<file path="src/rtl/updown_bcd_counter.sv">
// Up/down event counter with synchronised hit/ud inputs, modulo limit,
// wrap/saturate mode, parallel load, and a registered packed-BCD mirror of the count.
// Ports:
//   i_clk        system clock, rising edge
//   i_reset      asynchronous active-low reset
//   i_hit        asynchronous count request, one count per rising edge
//   i_ud         direction, 0 = up, 1 = down (synchronised alongside i_hit)
//   i_load       synchronous parallel load strobe (wins over a count event)
//   i_load_val   binary load value, clamped to MAX_VAL
//   o_count_bin  current count, binary
//   o_cout       current count, packed BCD, digit 0 in [3:0]
//   o_carry      1-clk pulse on up-wrap MAX_VAL -> 0
//   o_borrow     1-clk pulse on down-wrap 0 -> MAX_VAL
//   o_at_max     count == MAX_VAL
//   o_at_zero    count == 0
module updown_bcd_counter #(
  parameter int unsigned DIGITS      = 2,
  parameter int unsigned MAX_VAL     = 99,
  parameter int unsigned SAT_MODE    = 0,
  parameter int unsigned SYNC_STAGES = 2,
  parameter int unsigned W           = 7
) (
  input  logic                  i_clk,
  input  logic                  i_reset,
  input  logic                  i_hit,
  input  logic                  i_ud,
  input  logic                  i_load,
  input  logic [W-1:0]          i_load_val,
  output logic [W-1:0]          o_count_bin,
  output logic [4*DIGITS-1:0]   o_cout,
  output logic                  o_carry,
  output logic                  o_borrow,
  output logic                  o_at_max,
  output logic                  o_at_zero
);

  localparam int unsigned BW = 4 * DIGITS;

  // Double-dabble binary to packed BCD; used for the load path and the wrap constant.
  function automatic logic [BW-1:0] f_bin2bcd(input logic [W-1:0] v);
    logic [BW-1:0] bcd;
    bcd = '0;
    for (int i = int'(W) - 1; i >= 0; i--) begin
      for (int d = 0; d < int'(DIGITS); d++) begin
        if (bcd[4*d +: 4] >= 4'd5) bcd[4*d +: 4] = bcd[4*d +: 4] + 4'd3;
      end
      bcd = {bcd[BW-2:0], v[i]};
    end
    return bcd;
  endfunction

  localparam logic [W-1:0]  MAX_BIN = W'(MAX_VAL);
  localparam logic [BW-1:0] MAX_BCD = f_bin2bcd(MAX_BIN);

  logic [SYNC_STAGES-1:0] r_hit_sync;
  logic [SYNC_STAGES-1:0] r_ud_sync;
  logic [SYNC_STAGES-1:0] r_vld;
  logic                   r_hit_d;
  logic                   r_armed;
  logic                   r_ev;
  logic                   r_ev_dn;
  logic [W-1:0]           r_count;
  logic [BW-1:0]          r_bcd;
  logic                   r_carry;
  logic                   r_borrow;
  logic                   r_at_max;
  logic                   r_at_zero;

  logic                   w_hit_s;
  logic                   w_ud_s;
  logic [W-1:0]           w_load_clamped;
  logic [BW-1:0]          w_bcd_inc;
  logic [BW-1:0]          w_bcd_dec;
  logic [W-1:0]           w_cnt_nxt;
  logic [BW-1:0]          w_bcd_nxt;
  logic                   w_carry_nxt;
  logic                   w_borrow_nxt;

  assign w_hit_s        = r_hit_sync[SYNC_STAGES-1];
  assign w_ud_s         = r_ud_sync[SYNC_STAGES-1];
  assign w_load_clamped = (i_load_val > MAX_BIN) ? MAX_BIN : i_load_val;

  // Synchronisers, edge detect and event register. r_vld marks when hit_s carries a
  // real sample, so a hit held high through reset release never looks like a 0->1 edge.
  always_ff @(posedge i_clk or negedge i_reset) begin
    if (!i_reset) begin
      r_hit_sync <= '0;
      r_ud_sync  <= '0;
      r_vld      <= '0;
      r_hit_d    <= 1'b0;
      r_armed    <= 1'b0;
      r_ev       <= 1'b0;
      r_ev_dn    <= 1'b0;
    end else begin
      r_hit_sync <= {r_hit_sync[SYNC_STAGES-2:0], i_hit};
      r_ud_sync  <= {r_ud_sync[SYNC_STAGES-2:0], i_ud};
      r_vld      <= {r_vld[SYNC_STAGES-2:0], 1'b1};
      r_hit_d    <= w_hit_s;
      r_armed    <= r_armed | (r_vld[SYNC_STAGES-1] & ~w_hit_s);
      r_ev       <= r_armed & w_hit_s & ~r_hit_d;
      r_ev_dn    <= w_ud_s;
    end
  end

  // Digit-wise BCD increment/decrement with combinational ripple between digits.
  always_comb begin
    logic ci;
    logic bi;
    w_bcd_inc = r_bcd;
    w_bcd_dec = r_bcd;
    ci        = 1'b1;
    bi        = 1'b1;
    for (int d = 0; d < int'(DIGITS); d++) begin
      if (ci) begin
        if (r_bcd[4*d +: 4] == 4'd9) begin
          w_bcd_inc[4*d +: 4] = 4'd0;
        end else begin
          w_bcd_inc[4*d +: 4] = r_bcd[4*d +: 4] + 4'd1;
          ci                  = 1'b0;
        end
      end
      if (bi) begin
        if (r_bcd[4*d +: 4] == 4'd0) begin
          w_bcd_dec[4*d +: 4] = 4'd9;
        end else begin
          w_bcd_dec[4*d +: 4] = r_bcd[4*d +: 4] - 4'd1;
          bi                  = 1'b0;
        end
      end
    end
  end

  // Next count: load > event > hold. Binary and BCD always move together.
  always_comb begin
    w_cnt_nxt    = r_count;
    w_bcd_nxt    = r_bcd;
    w_carry_nxt  = 1'b0;
    w_borrow_nxt = 1'b0;
    if (i_load) begin
      w_cnt_nxt = w_load_clamped;
      w_bcd_nxt = f_bin2bcd(w_load_clamped);
    end else if (r_ev) begin
      if (!r_ev_dn) begin
        if (r_count == MAX_BIN) begin
          if (SAT_MODE == 0) begin
            w_cnt_nxt   = '0;
            w_bcd_nxt   = '0;
            w_carry_nxt = 1'b1;
          end
        end else begin
          w_cnt_nxt = r_count + W'(1);
          w_bcd_nxt = w_bcd_inc;
        end
      end else begin
        if (r_count == '0) begin
          if (SAT_MODE == 0) begin
            w_cnt_nxt    = MAX_BIN;
            w_bcd_nxt    = MAX_BCD;
            w_borrow_nxt = 1'b1;
          end
        end else begin
          w_cnt_nxt = r_count - W'(1);
          w_bcd_nxt = w_bcd_dec;
        end
      end
    end
  end

  // Count, BCD mirror and flags, all registered together.
  always_ff @(posedge i_clk or negedge i_reset) begin
    if (!i_reset) begin
      r_count   <= '0;
      r_bcd     <= '0;
      r_carry   <= 1'b0;
      r_borrow  <= 1'b0;
      r_at_max  <= 1'b0;
      r_at_zero <= 1'b1;
    end else begin
      r_count   <= w_cnt_nxt;
      r_bcd     <= w_bcd_nxt;
      r_carry   <= w_carry_nxt;
      r_borrow  <= w_borrow_nxt;
      r_at_max  <= (w_cnt_nxt == MAX_BIN);
      r_at_zero <= (w_cnt_nxt == '0);
    end
  end

  assign o_count_bin = r_count;
  assign o_cout      = r_bcd;
  assign o_carry     = r_carry;
  assign o_borrow    = r_borrow;
  assign o_at_max    = r_at_max;
  assign o_at_zero   = r_at_zero;

endmodule
</file>
<file path="config.mk">
export PLATFORM = ihp-sg13g2
export DESIGN_NAME = updown_bcd_counter
export DESIGN_NICKNAME = d
export VERILOG_FILES = /design/src/rtl/updown_bcd_counter.sv
export SDC_FILE = /design/constraint.sdc
export NUM_CORES = 1
export LEC_CHECK = 0
export BUFFER_PORTS_ARGS = -buffer_cell sg13g2_buf_2
export CAP_MARGIN = 30
export CORE_MARGIN = 20
export CORE_UTILIZATION = 59
export CTS_CLUSTER_DIAMETER = 150
export DETAILED_ROUTE_END_ITERATION = 8
export GPL_TIMING_DRIVEN = 0
export HOLD_SLACK_MARGIN = 0.05
export PLACE_DENSITY = 0.81
export SYNTH_ARGS = -nofsm -noshare
export SYNTH_HDL_FRONTEND = slang
export SYNTH_SLANG_ARGS = --single-unit
</file>
<file path="constraint.sdc">
create_clock -name i_clk -period 2.95 [get_ports i_clk]
set_input_delay 0.59 -clock i_clk [delete_from_list [all_inputs] [get_ports i_clk]]
set_output_delay 0.59 -clock i_clk [all_outputs]
set_load 0.01 [all_outputs]
</file>
; After elaboration in Yosys (flattened, before gate mapping)
; Index checks and enable logic that the tools add are counted.
; W data, S select, Z words.
[classes]
n_eq_ne = 5
order_cmp = 6
n_addsub = 11
reduce_logical = 7
mux = 35
bitwise_logic = 6
[ops]
columns = operator, n
row1 = $mux W4, 13
row2 = $mux W7, 6
row3 = $mux W8, 5
row4 = $eq A7 B7 Y1 const B, 2
row5 = $logic_not A7 Y1, 2
row6 = $add A4 B2 Y4 const B, 3
row7 = $ge A4 B3 Y1 const B, 3
row8 = $mux W1, 10
row9 = $add A4 B1 Y4 const B, 2
row10 = $eq A4 B4 Y1 const B, 2
row11 = $logic_not A4 Y1, 2
row12 = $sub A4 B1 Y4 const B, 2
row13 = $add A7 B1 Y7 const B, 1
row14 = $gt A7 B7 Y1 const B, 1
row15 = $sub A7 B1 Y7 const B, 1
row16 = $ge A3 B3 Y1 const B, 2
row17 = $add A3 B2 Y4 const B, 1
row18 = $ne A4 B2 Y1 const B, 1
row19 = $reduce_bool A4 Y1, 1
row20 = $add A3 B2 Y3 const B, 1
row21 = $and A1 B1 Y1, 3
row22 = $mux W3, 1
row23 = $reduce_and A3 Y1, 1
row24 = $not A1 Y1, 2
row25 = other kinds (2), 2
[totals]
inputBits = 12
word_cells = 84
output_inout_bits = 19
register_bits = 29

; Depth between registers and ports, before layout
; Gate-level depths: netlist of run 1.
[depth]
ltp_word = 14
ltp_mapped = 8
depth_no_buf = 6

; Worst setup path after synthesis of run 1
; OpenSTA, ideal clock, no wires.
[synth_timing]
kind = in2reg
from = input port i_load_val[5]
to = register r_at_zero (netlist: o_at_zero)
path_buffers = 1
required_time_ps = 2826
stages = 6
path_slack_ps = 1467
setup_ps = 124
arrival_ps = 1359
path_cell_list = buf_1 -> nand2_1 -> nand3_1 -> nand4_1 -> or3_1 -> or4_1
[synth_via]
elab_chain_cells = 4
[synth_rtl]
columns = item, line_no
row1 = "start, declared", 28  ; input logic [W-1:0] i_load_val,
row2 = $gt A7 B7 Y1, 81  ; assign w_load_clamped = (i_load_val > MAX_BIN) ? MAX_BIN : i_load_val;
row3 = $mux W7, 81
row4 = $mux W7, 139  ; if (i_load) begin
row5 = via w_cnt_nxt[4], 74  ; logic [W-1:0] w_cnt_nxt;
row6 = $logic_not A7 Y1, 184  ; r_at_zero <= (w_cnt_nxt == '0);
row7 = "end signal, assigned", 184
row8 = "end, declared", 67  ; logic r_at_zero;
; The timed path passes the listed nets, and every way through them passes these cells.
; A chain may end at the register's enable or synchronous reset.

; Worst setup path in the final report of run 1
[layout_timing]
from = register r_count[3] (netlist: o_count_bin[3])
to = register r_at_zero (netlist: o_at_zero)
[layout_via]
elab_chain_cells = 6
word_cells_on_any_way = 10
[layout_rtl]
columns = item, line_no
row1 = "start, declared", 62  ; logic [W-1:0] r_count;
row2 = "start signal, assigned", 179  ; r_count <= w_cnt_nxt;
row3 = $add A7 B1 Y7 (tied with other cells), 151  ; w_cnt_nxt = r_count + W'(1);
row4 = $mux W7 (on tied branches), "144, 155"
row5 = $mux W7 *, 143  ; if (!r_ev_dn) begin
row6 = $mux W7 *, 142  ; end else if (r_ev) begin
row7 = $mux W7 *, 139
row8 = via w_cnt_nxt[4], 74
row9 = $logic_not A7 Y1 *, 184
; Mark *: on every way through the listed nets, which the timed path passes. The rest lies on a longest branch.

==> flow_metrics.env, run 1 <==
export IMPL_switching_share_pct=26.9
export IMPL_cts_sinks=29
export IMPL_cts_resized=0
export IMPL_setup_viol=0
export IMPL_yosysTopAreaCell="dfrbpq_1"
export IMPL_path_class="reg -> reg"
export IMPL_cts_max_path_buffers=2
export IMPL_hp_class="reg -> reg"
export IMPL_clkLatencyLatePin_ns=0.22
export IMPL_ys_warn_count=1
export IMPL_syn_cell_area_mm2=0.00418
export IMPL_gr_total_overflow=0
export IMPL_period_needed_ns=1.89
export IMPL_synth_mux_area_share_pct=1.30
export IMPL_cp_max_fo=8
export IMPL_slew_headroom_pct=79.5
export IMPL_core_mm2=0.00663
export IMPL_io_buffers=28
export IMPL_cp_required_ns=3.04
export IMPL_max_stage_delay_ns=0.30
export IMPL_die_h_um=124
export IMPL_worstMarginPinSlew_ns=0.514
export IMPL_crit_path_end_kind="register"
export IMPL_area_growth_pct=14.6
export IMPL_cts_hold_repair_buffers=0
export IMPL_synth_comb_area_leader="simple AND/OR/NAND/NOR gates"
export IMPL_hold_viol=0
export IMPL_drtAntennaViolNets=0
export IMPL_grt_max_degree=9
export IMPL_switchingPower_mw=0.312
export IMPL_layout_nets=384
export IMPL_dieArea_mm2=0.0154
export IMPL_syn_area_per_cell_um2=13.7
export IMPL_clkPwrFrac_pct=18.2
export IMPL_dp_hpwl_um=6950
export IMPL_grt_pass1_vias=2388
export IMPL_synth_compound_area_share_pct=22.0
export IMPL_die_w_um=124
export IMPL_rows=21
export IMPL_ys_flop_type="dfrbpq_1"
export IMPL_p_int_mw=0.846
export IMPL_grt_pass1_wl_um=14500
export IMPL_wl_per_cell_um=23.8
export IMPL_synth_top_cells_by_count="o21ai_1, dfrbpq_1, nor2_1"
export IMPL_critPathLaunchType="register"
export IMPL_path_delay_family="simple AND/OR/NAND/NOR gates"
export IMPL_critPathArrivalTime_ns=1.98
export IMPL_first_pass_iters=6
export IMPL_finalSetupTns_ns=0
export IMPL_synth_cell_types=35
export IMPL_synthesis_nets=316
export IMPL_combinationalPowerShare_pct=29.3
export IMPL_cts_htree_levels=3
export IMPL_synth_xor_xnor_area_share_pct=2.43
export IMPL_initial_core_util_pct=63.0
export IMPL_drive_above_1_share_pct=13.9
export IMPL_n_fill_cell=340
export IMPL_ys_ff_latch=29
export IMPL_synthCells=304
export IMPL_drcViolationCount=0
export IMPL_path_buf_inv=2
export IMPL_vias_per_cell=6.62
export IMPL_cts_root_buf="buf_4"
export IMPL_maxCapViolations=0
export IMPL_peakVddDrop_mv=7.12
export IMPL_cts_tree="done"
export IMPL_final_seq_area_mm2=0.00142
export IMPL_synth_simple_area_share_pct=30.1
export IMPL_postCtsSetupBuffers=0
export IMPL_clock_fmax_mhz=529
export IMPL_min_period_over_period_pct=64.0
export IMPL_antenna_found_initial=0
export IMPL_tap_cells=0
export IMPL_synth_area_leaders="dfrbpq_1, o21ai_1, nor2_1"
export IMPL_seq_area_frac_synth_pct=34.0
export IMPL_synth_most_common_cell="o21ai_1"
export IMPL_power_frac_seq_pct=52.4
export IMPL_multi_input_area_mm2=0.00233
export IMPL_p_leak_nw=142
export IMPL_fin_hold_ws_ns=0.194
export IMPL_final_max_slew_viol_count=0
export IMPL_drv_fanout=0
export IMPL_cts_buffers=9
export IMPL_rsz0062_at_grt="false"
export IMPL_crit_chain="buf_16 -> buf_1 -> nor4_2 -> nand3_1 -> nand3b_1 -> nand4_1 -> or3_1 -> or4_1"
export IMPL_drtIter0Drc=198
export IMPL_critPathSlowestCell="nor4_2"
export IMPL_status="finished, final reports clean"
export IMPL_synth_top_area_share_pct=34.0
export IMPL_gp_congestion=0.485
export IMPL_drt_wl_total_um=8880
export IMPL_grt_use_total_pct=8.14
export IMPL_finClkSkew_ns=0.00840
export IMPL_vias=2471
export IMPL_pin_count=31
export IMPL_path_clk_slew_ns=0.04
export IMPL_antenna_cells=0
export IMPL_powerDensity_mw_per_mm2=242
## final cells by class
| class | count | area share [%] |
|---|---|---|
| Multi-Input combinational cell | 237 | 48.7 |
| Inverter | 14 | 1.63 |
| Timing Repair Buffer | 57 | 9.70 |
| Buffer | 23 | 7.12 |
| Sequential cell | 29 | 29.7 |
| Clock buffer | 9 | 2.73 |
| Clock inverter | 3 | 0.341 |
| Tie cell | 1 | 0.152 |
## layer usage
metal   GRT usage (%)  wire (µm)
Metal5              0         24
Metal4          0.302        552
Metal3           12.7       3890
Metal2           20.5       4410
## path summary, 6_finish.rpt
path / cells past startpoint / startpoint / slack, ns / to
max reg2reg: 8 / o_count_bin[3]$_DFF_PN0_ / 1.06 / o_at_zero$_DFF_PN1_
min: 0 / r_ud_sync[0]$_DFF_PN0_ / 0.19 / r_ud_sync[1]$_DFF_PN0_
min reg2reg: 0 / r_ud_sync[0]$_DFF_PN0_ / 0.19 / r_ud_sync[1]$_DFF_PN0_
min in group asynchronous: 2 / i_reset / 0.80 / o_cout[1]$_DFFE_PN0P_
max: 8 / o_count_bin[3]$_DFF_PN0_ / 1.06 / o_at_zero$_DFF_PN1_
max in group asynchronous: 4 / i_reset / 1.68 / r_ev$_DFF_PN0_
## per-stage QoR
step | instance area [µm²] | instances | total power, mW | worst slack, ns | utilization (%)
after floorplan | 4180 | 304 | 0.837 | 1.47 | -
after global placement | 4430 | 332 | 0.920 | 1.24 | 66.9
after detailed placement | 4640 | 361 | 0.946 | 1.08 | 70.0
after CTS | 4790 | 373 | 1.16 | 1.07 | 72.2
after global routing | 4790 | 373 | 1.22 | 0.957 | 72.2
final | 4790 | 373 | 1.16 | 1.06 | 72.2
## cells by family (layout without fill, tap and decap cells)
logic type	count (synthesis)	count (layout)
AOI/OAI and AO/OA	90	90
xor gates and xnor gates	7	7
buffers and inverters	37	106
DFF	29	29
muxes	3	3
other	1	1
and+or+nand+nor	137	137
## power groups by stage
stage | clock network, mW | registers [mW] | logic, mW
global route | 0.233 | 0.611 | 0.373
detailed placement | 0 | 0.612 | 0.334
CTS | 0.217 | 0.607 | 0.337
global placement | 0 | 0.614 | 0.305
finish | 0.211 | 0.607 | 0.340
floorplan | 0 | 0.620 | 0.217
## state kept, by name, indices dropped and copies added (netlist names)
name and cells:
o_at_max 1, o_at_zero 1, o_borrow 1, o_carry 1, o_count_bin 7, o_cout 8, r_armed 1, r_ev 1
r_ev_dn 1, r_hit_d 1, r_hit_sync 2, r_ud_sync 2, r_vld 2
## worst reg2reg max path: stages (launching register included)
cell	delay (ns)
dfrbpq_1	0.22
buf_16	0.10
buf_1	0.14
nor4_2	0.31
nand3_1	0.28
nand3b_1	0.09
nand4_1	0.22
or3_1	0.20
or4_1	0.20
## placed cells by master (no fill, tap or decap), types with 16 or more instances in the layout
| cell type | netlist | routed |
|---|---|---|
| buf_2 | 0 | 28 |
| inv_1 | 13 | 16 |
| buf_1 | 15 | 44 |
| a21oi_1 | 21 | 21 |
| nand2_1 | 17 | 17 |
| dfrbpq_1 | 29 | 29 |
| nand3_1 | 18 | 18 |
| o21ai_1 | 38 | 38 |
| nor2_1 | 27 | 27 |
No activity file was read; power rests on OpenSTA's default activity.
==> run 2, diff against run 1 <==
==> constraint.sdc (replaced) <==
create_clock -name i_clk -period 1.9 [get_ports i_clk]
set_input_delay 0.38 -clock i_clk [delete_from_list [all_inputs] [get_ports i_clk]]
set_output_delay 0.38 -clock i_clk [all_outputs]
set_load 0.01 [all_outputs]
==> run 2 against run 1 <==
Die area did not move; wire length rose by 0.78%; worst setup slack got worse by 0.99 ns; flip-flop and latch count did not move; final cell count rose by 0.54%; sequential power rose by 55%; critical endpoint unchanged; worst hold slack barely moved; clock skew barely moved; maximum frequency rose by 3.4%; critical path type unchanged; register-to-register slack got worse by 0.99 ns.
==> flow_metrics.env, run 2 (synthesis results as in run 1) <==
export IMPL_dieArea_mm2=0.0154
export IMPL_combinationalPowerShare_pct=29.4
export IMPL_slew_headroom_pct=88.8
export IMPL_fin_ws_ns=0.0736
export IMPL_final_cell_mix="buf_1, o21ai_1, dfrbpq_1"
export IMPL_final_max_slew_viol_count=0
export IMPL_finClkSkew_ns=0.00850
export IMPL_initial_core_util_pct=63.0
export IMPL_largest_reg_flops=8
export IMPL_clock_fmax_mhz=548
export IMPL_final_common_cell="buf_1"
export IMPL_crit_chain="buf_16 -> buf_1 -> nor4_2 -> nand3_1 -> nand3b_1 -> nand4_1 -> or3_1 -> or4_1"
export IMPL_final_seq_area_mm2=0.00142
export IMPL_path_clk_slew_ns=0.04
export IMPL_antenna_found_initial=0
export IMPL_path_delay_family="simple AND/OR/NAND/NOR gates"
export IMPL_gr_total_overflow=0
export IMPL_fin_area_mm2=0.00482
export IMPL_grt_max_degree=9
export IMPL_critPathLaunchType="register"
export IMPL_clkPwrFrac_pct=18.3
export IMPL_vias_per_cell=6.62
export IMPL_powerDensity_mw_per_mm2=374
export IMPL_finalPower_mw=1.80
export IMPL_core_mm2=0.00663
export IMPL_cts_buffers=9
export IMPL_drtIter0Drc=214
export IMPL_drtAntennaViolNets=0
export IMPL_hold_viol=0
export IMPL_peakVddDrop_mv=11.1
export IMPL_pin_count=31
export IMPL_drv_fanout=0
export IMPL_die_w_um=124
export IMPL_clkLatencyLatePin_ns=0.22
export IMPL_grt_util_metal4_pct=0.302
export IMPL_stdcell_count=375
export IMPL_switchingPower_mw=0.488
export IMPL_cts_max_path_buffers=2
export IMPL_status="finished, final reports clean"
export IMPL_fin_hold_ws_ns=0.194
export IMPL_p_leak_nw=140
export IMPL_setup_viol=0
export IMPL_path_class="reg -> reg"
export IMPL_n_fill_cell=339
export IMPL_grt_use_metal2_pct=20.5
export IMPL_drive_above_1_share_pct=14.1
export IMPL_min_period_over_period_pct=96.1
export IMPL_crit_path_end_kind="register"
export IMPL_rows=21
export IMPL_reg2reg_from="o_count_bin[3]$_DFF_PN0_"
export IMPL_cp_required_ns=2.00
export IMPL_first_pass_iters=6
export IMPL_cts_tree="done"
export IMPL_layout_nets=386
export IMPL_grt_use_total_pct=8.14
export IMPL_grt_pass1_wl_um=14500
export IMPL_tap_cells=0
export IMPL_critPathArrivalTime_ns=1.92
export IMPL_startpoint="o_count_bin[3]$_DFF_PN0_"
export IMPL_multi_input_area_mm2=0.00234
export IMPL_area_growth_pct=15.2
export IMPL_placed_area_mm2=0.00464
export IMPL_power_frac_seq_pct=52.3
export IMPL_cts_sinks=29
export IMPL_cts_hold_repair_buffers=0
export IMPL_io_buffers=28
export IMPL_vias=2481
export IMPL_dpl_cell_count=361
export IMPL_cts_htree_levels=3
export IMPL_grt_pass1_vias=2388
export IMPL_dp_hpwl_um=6950
export IMPL_antenna_cells=0
export IMPL_drcViolationCount=0
export IMPL_wl_per_cell_um=23.9
export IMPL_drt_wl_total_um=8950
export IMPL_p_int_mw=1.31
export IMPL_cp_max_fo=8
export IMPL_cts_root_buf="buf_4"
export IMPL_maxCapViolations=0
export IMPL_path_buf_inv=2
export IMPL_die_h_um=124
export IMPL_pre_cts_ws_ns=0.0298
export IMPL_hp_class="reg -> reg"
export IMPL_switching_share_pct=27.1
export IMPL_worstHoldStart="r_ud_sync[0]$_DFF_PN0_"
export IMPL_critPathSlowestCell="nor4_2"
export IMPL_grt_busiest_layer="Metal2"
export IMPL_final_util_pct=72.6
export IMPL_period_needed_ns=1.83
export IMPL_gp_congestion=0.485
export IMPL_use_metal3_pct=12.7
export IMPL_max_stage_delay_ns=0.30
export IMPL_finalSetupTns_ns=0
export IMPL_worstMarginPinSlew_ns=0.282
==> run 2: changes by cell type in the layout (fill, tap and decap cells not counted) <==
cell / delta
buf_1: +2
nor4_2: +1
nor4_1: -1
==> run 2: area by class of cell <==
cell class / instances / area share (%)
multi-input cells: 237 / 48.6
clock buffers: 9 / 2.71
flip-flops and latches: 29 / 29.5
tie cells: 1 / 0.151
plain buffers: 23 / 7.08
clock inverters: 3 / 0.339
inverters: 14 / 1.62
repair buffers: 59 / 9.95
==> run 2: worst register-to-register path, stage by stage, from the launching register on <==
cell and delay (ns):
dfrbpq_1 0.23, buf_16 0.10, buf_1 0.14, nor4_2 0.30
nand3_1 0.20, nand3b_1 0.08, nand4_1 0.23, or3_1 0.21
or4_1 0.20
==> run 2: per-layer routing <==
metal	wire [µm]	up-vias
Metal1	-	1245
Metal2	4510	1127
Metal3	3850	107
Metal4	560	2
Metal5	30	-
==> run 2: power by group through the flow <==
stage | sequential [mW] | combinational, mW | clock (mW)
3_5_place_dp | 0.950 | 0.519 | 0
5_1_grt | 0.948 | 0.580 | 0.362
4_1_cts | 0.942 | 0.524 | 0.336
2_1_floorplan | 0.963 | 0.336 | 0
6_report | 0.943 | 0.530 | 0.329
3_3_place_gp | 0.954 | 0.474 | 0
==> run 2: path summary, 6_finish.rpt <==
check                                    endpoint  cells after the start  slack (ns)
setup / recovery              o_at_zero$_DFF_PN1_                      8        0.07
hold / removal             r_ud_sync[1]$_DFF_PN0_                      0        0.19
setup reg to reg              o_at_zero$_DFF_PN1_                      8        0.07
hold reg to reg            r_ud_sync[1]$_DFF_PN0_                      0        0.19
max in group asynchronous          r_ev$_DFF_PN0_                      4        0.84
min in group asynchronous   o_cout[1]$_DFFE_PN0P_                      2        0.59
==> run 2: what timing repair did <==
action / CTS / global route
resized for setup: 0 / 1
setup buffers: 0 / 2
setup endpoints to repair: 0 / 2
==> run 3, diff against run 2 <==
==> constraint.sdc (replaced) <==
create_clock -name i_clk -period 1.8 [get_ports i_clk]
set_input_delay 0.36 -clock i_clk [delete_from_list [all_inputs] [get_ports i_clk]]
set_output_delay 0.36 -clock i_clk [all_outputs]
set_load 0.01 [all_outputs]
==> run 3 against run 2 <==
Flip-flop and latch count did not move; global-route usage barely moved; final area rose by 0.30%; critical path depth did not move; largest cell class unchanged; highest routed layer is now Metal4.
==> flow_metrics.env, run 3 (synthesis results as in run 1) <==
export IMPL_status="finished, final reports clean"
export IMPL_grt_max_degree=9
export IMPL_path_class="reg -> reg"
export IMPL_cts_tree="done"
export IMPL_hold_depth=0
export IMPL_dieArea_mm2=0.0154
export IMPL_drt_wl_total_um=8970
export IMPL_core_mm2=0.00663
export IMPL_cts_root_buf="buf_4"
export IMPL_first_pass_iters=6
export IMPL_vias_per_cell=6.56
export IMPL_largest_reg_flops=8
export IMPL_slew_headroom_pct=88.4
export IMPL_vias=2466
export IMPL_r2r_end="o_at_zero$_DFF_PN1_"
export IMPL_max_stage_delay_ns=0.29
export IMPL_tap_cells=0
export IMPL_dp_hpwl_um=6950
export IMPL_final_max_slew_viol_count=0
export IMPL_drive_above_1_share_pct=15.2
export IMPL_min_to="r_ud_sync[1]$_DFF_PN0_"
export IMPL_die_h_um=124
export IMPL_drtAntennaViolNets=0
export IMPL_grt_pass1_vias=2381
export IMPL_rsz0062_at_grt="false"
export IMPL_final_cell_mix="buf_1, o21ai_1, buf_2"
export IMPL_grt_pass1_wl_um=14600
export IMPL_crit_path_end_kind="register"
export IMPL_path_buf_inv=2
export IMPL_setup_viol=0
export IMPL_multi_input_area_mm2=0.00234
export IMPL_powerDensity_mw_per_mm2=395
export IMPL_path_clk_slew_ns=0.04
export IMPL_wl_per_cell_um=23.9
export IMPL_peakVddDrop_mv=11.9
export IMPL_pin_count=31
export IMPL_crit_chain="buf_16 -> buf_1 -> nor4_2 -> nand2b_1 -> a21o_1 -> nand4_1 -> or3_1 -> or4_1"
export IMPL_area_growth_pct=15.6
export IMPL_fin_hold_ws_ns=0.194
export IMPL_n_fill_cell=339
export IMPL_io_buffers=28
export IMPL_clock_fmax_mhz=582
export IMPL_hold_viol=0
export IMPL_gr_total_overflow=0
export IMPL_r2r_cells=8
export IMPL_rows=21
export IMPL_clkLatencyLatePin_ns=0.22
export IMPL_initial_core_util_pct=63.0
export IMPL_critPathSlowestCell="nor4_2"
export IMPL_path_delay_family="simple AND/OR/NAND/NOR gates"
export IMPL_cp_required_ns=1.90
export IMPL_critPathArrivalTime_ns=1.81
export IMPL_hp_class="reg -> reg"
export IMPL_gp_congestion=0.485
export IMPL_cts_sinks=29
export IMPL_reg2reg_from="o_count_bin[3]$_DFF_PN0_"
export IMPL_maxCapViolations=0
export IMPL_p_leak_nw=139
export IMPL_drtIter0Drc=187
export IMPL_layout_nets=387
export IMPL_critPathLaunchType="register"
export IMPL_final_common_cell="buf_1"
export IMPL_finClkSkew_ns=0.00810
export IMPL_antenna_cells=0
export IMPL_final_util_pct=72.9
export IMPL_worstMarginPinSlew_ns=0.292
export IMPL_min_period_over_period_pct=95.4
export IMPL_grt_use_total_pct=8.17
export IMPL_cts_max_path_buffers=2
export IMPL_cts_buffers=9
export IMPL_drv_fanout=0
export IMPL_die_w_um=124
export IMPL_final_seq_area_mm2=0.00142
export IMPL_cts_htree_levels=3
export IMPL_worstHoldStart="r_ud_sync[0]$_DFF_PN0_"
export IMPL_r2r_slack_ns=0.08
export IMPL_cp_max_fo=8
export IMPL_startpoint="o_count_bin[3]$_DFF_PN0_"
export IMPL_drcViolationCount=0
export IMPL_period_needed_ns=1.72
export IMPL_antenna_found_initial=0
## run 3: cell types whose count changed in the layout (fill, tap and decap cells not counted), sizes merged
cell,previous run,this run
buf,91,92
## run 3: worst max-delay path by stage
stage | end | depth (start not counted)
floorplan | o_at_zero$_DFF_PN1_ | 7
global placement | o_at_zero$_DFF_PN1_ | 7
detailed placement | o_at_zero$_DFF_PN1_ | 8
CTS | o_at_zero$_DFF_PN1_ | 8
global route | o_at_zero$_DFF_PN1_ | 8
finish | o_at_zero$_DFF_PN1_ | 8
## run 3: layout make-up
cell class	count	area share (%)
clock inverter	3	0.338
multi-input combinational	237	48.5
tie	1	0.150
inverter	14	1.62
timing repair buffer	60	10.2
sequential	29	29.4
buffer	23	7.10
clock buffer	9	2.70
## run 3: report_power, final
group	total [mW]	internal, mW	switching (mW)
clock network	0.348	0.187	0.161
registers	0.995	0.954	0.0413
logic	0.563	0.249	0.314
total	1.91	1.39	0.516
## run 3: timing repair
item | 4_1_cts | 5_1_grt
hold buffers | 0 | 0
gates cloned | 0 | 0
setup buffers | 1 | 2
endpoints found under the setup margin | 2 | 6
pin swaps | 1 | 2
gates resized for setup | 1 | 3
## run 3: stage by stage
step | setup slack (ns) | area (µm²) | std cells | setup TNS [ns] | total power [mW]
floorplan | 0.380 | 4180 | 304 | 0 | 1.37
global placement | 0.188 | 4430 | 332 | 0 | 1.51
detailed placement | -0.0702 | 4640 | 361 | -0.0710 | 1.55
CTS | 0.0557 | 4810 | 374 | 0 | 1.90
global route | 0.00756 | 4830 | 376 | 0 | 2.00
finish | 0.0828 | 4830 | 376 | 0 | 1.91
## run 3: layer usage
layer / share of wire, % / up-vias / track usage (%) / wire length, µm
Metal3: 43 / 117 / 12.7 / 3900
Metal4: 6.5 / 0 / 0.181 / 586
Metal2: 50 / 1104 / 20.8 / 4480
Metal5: 0 / - / 0 / 0
Metal1: - / 1245 / - / -
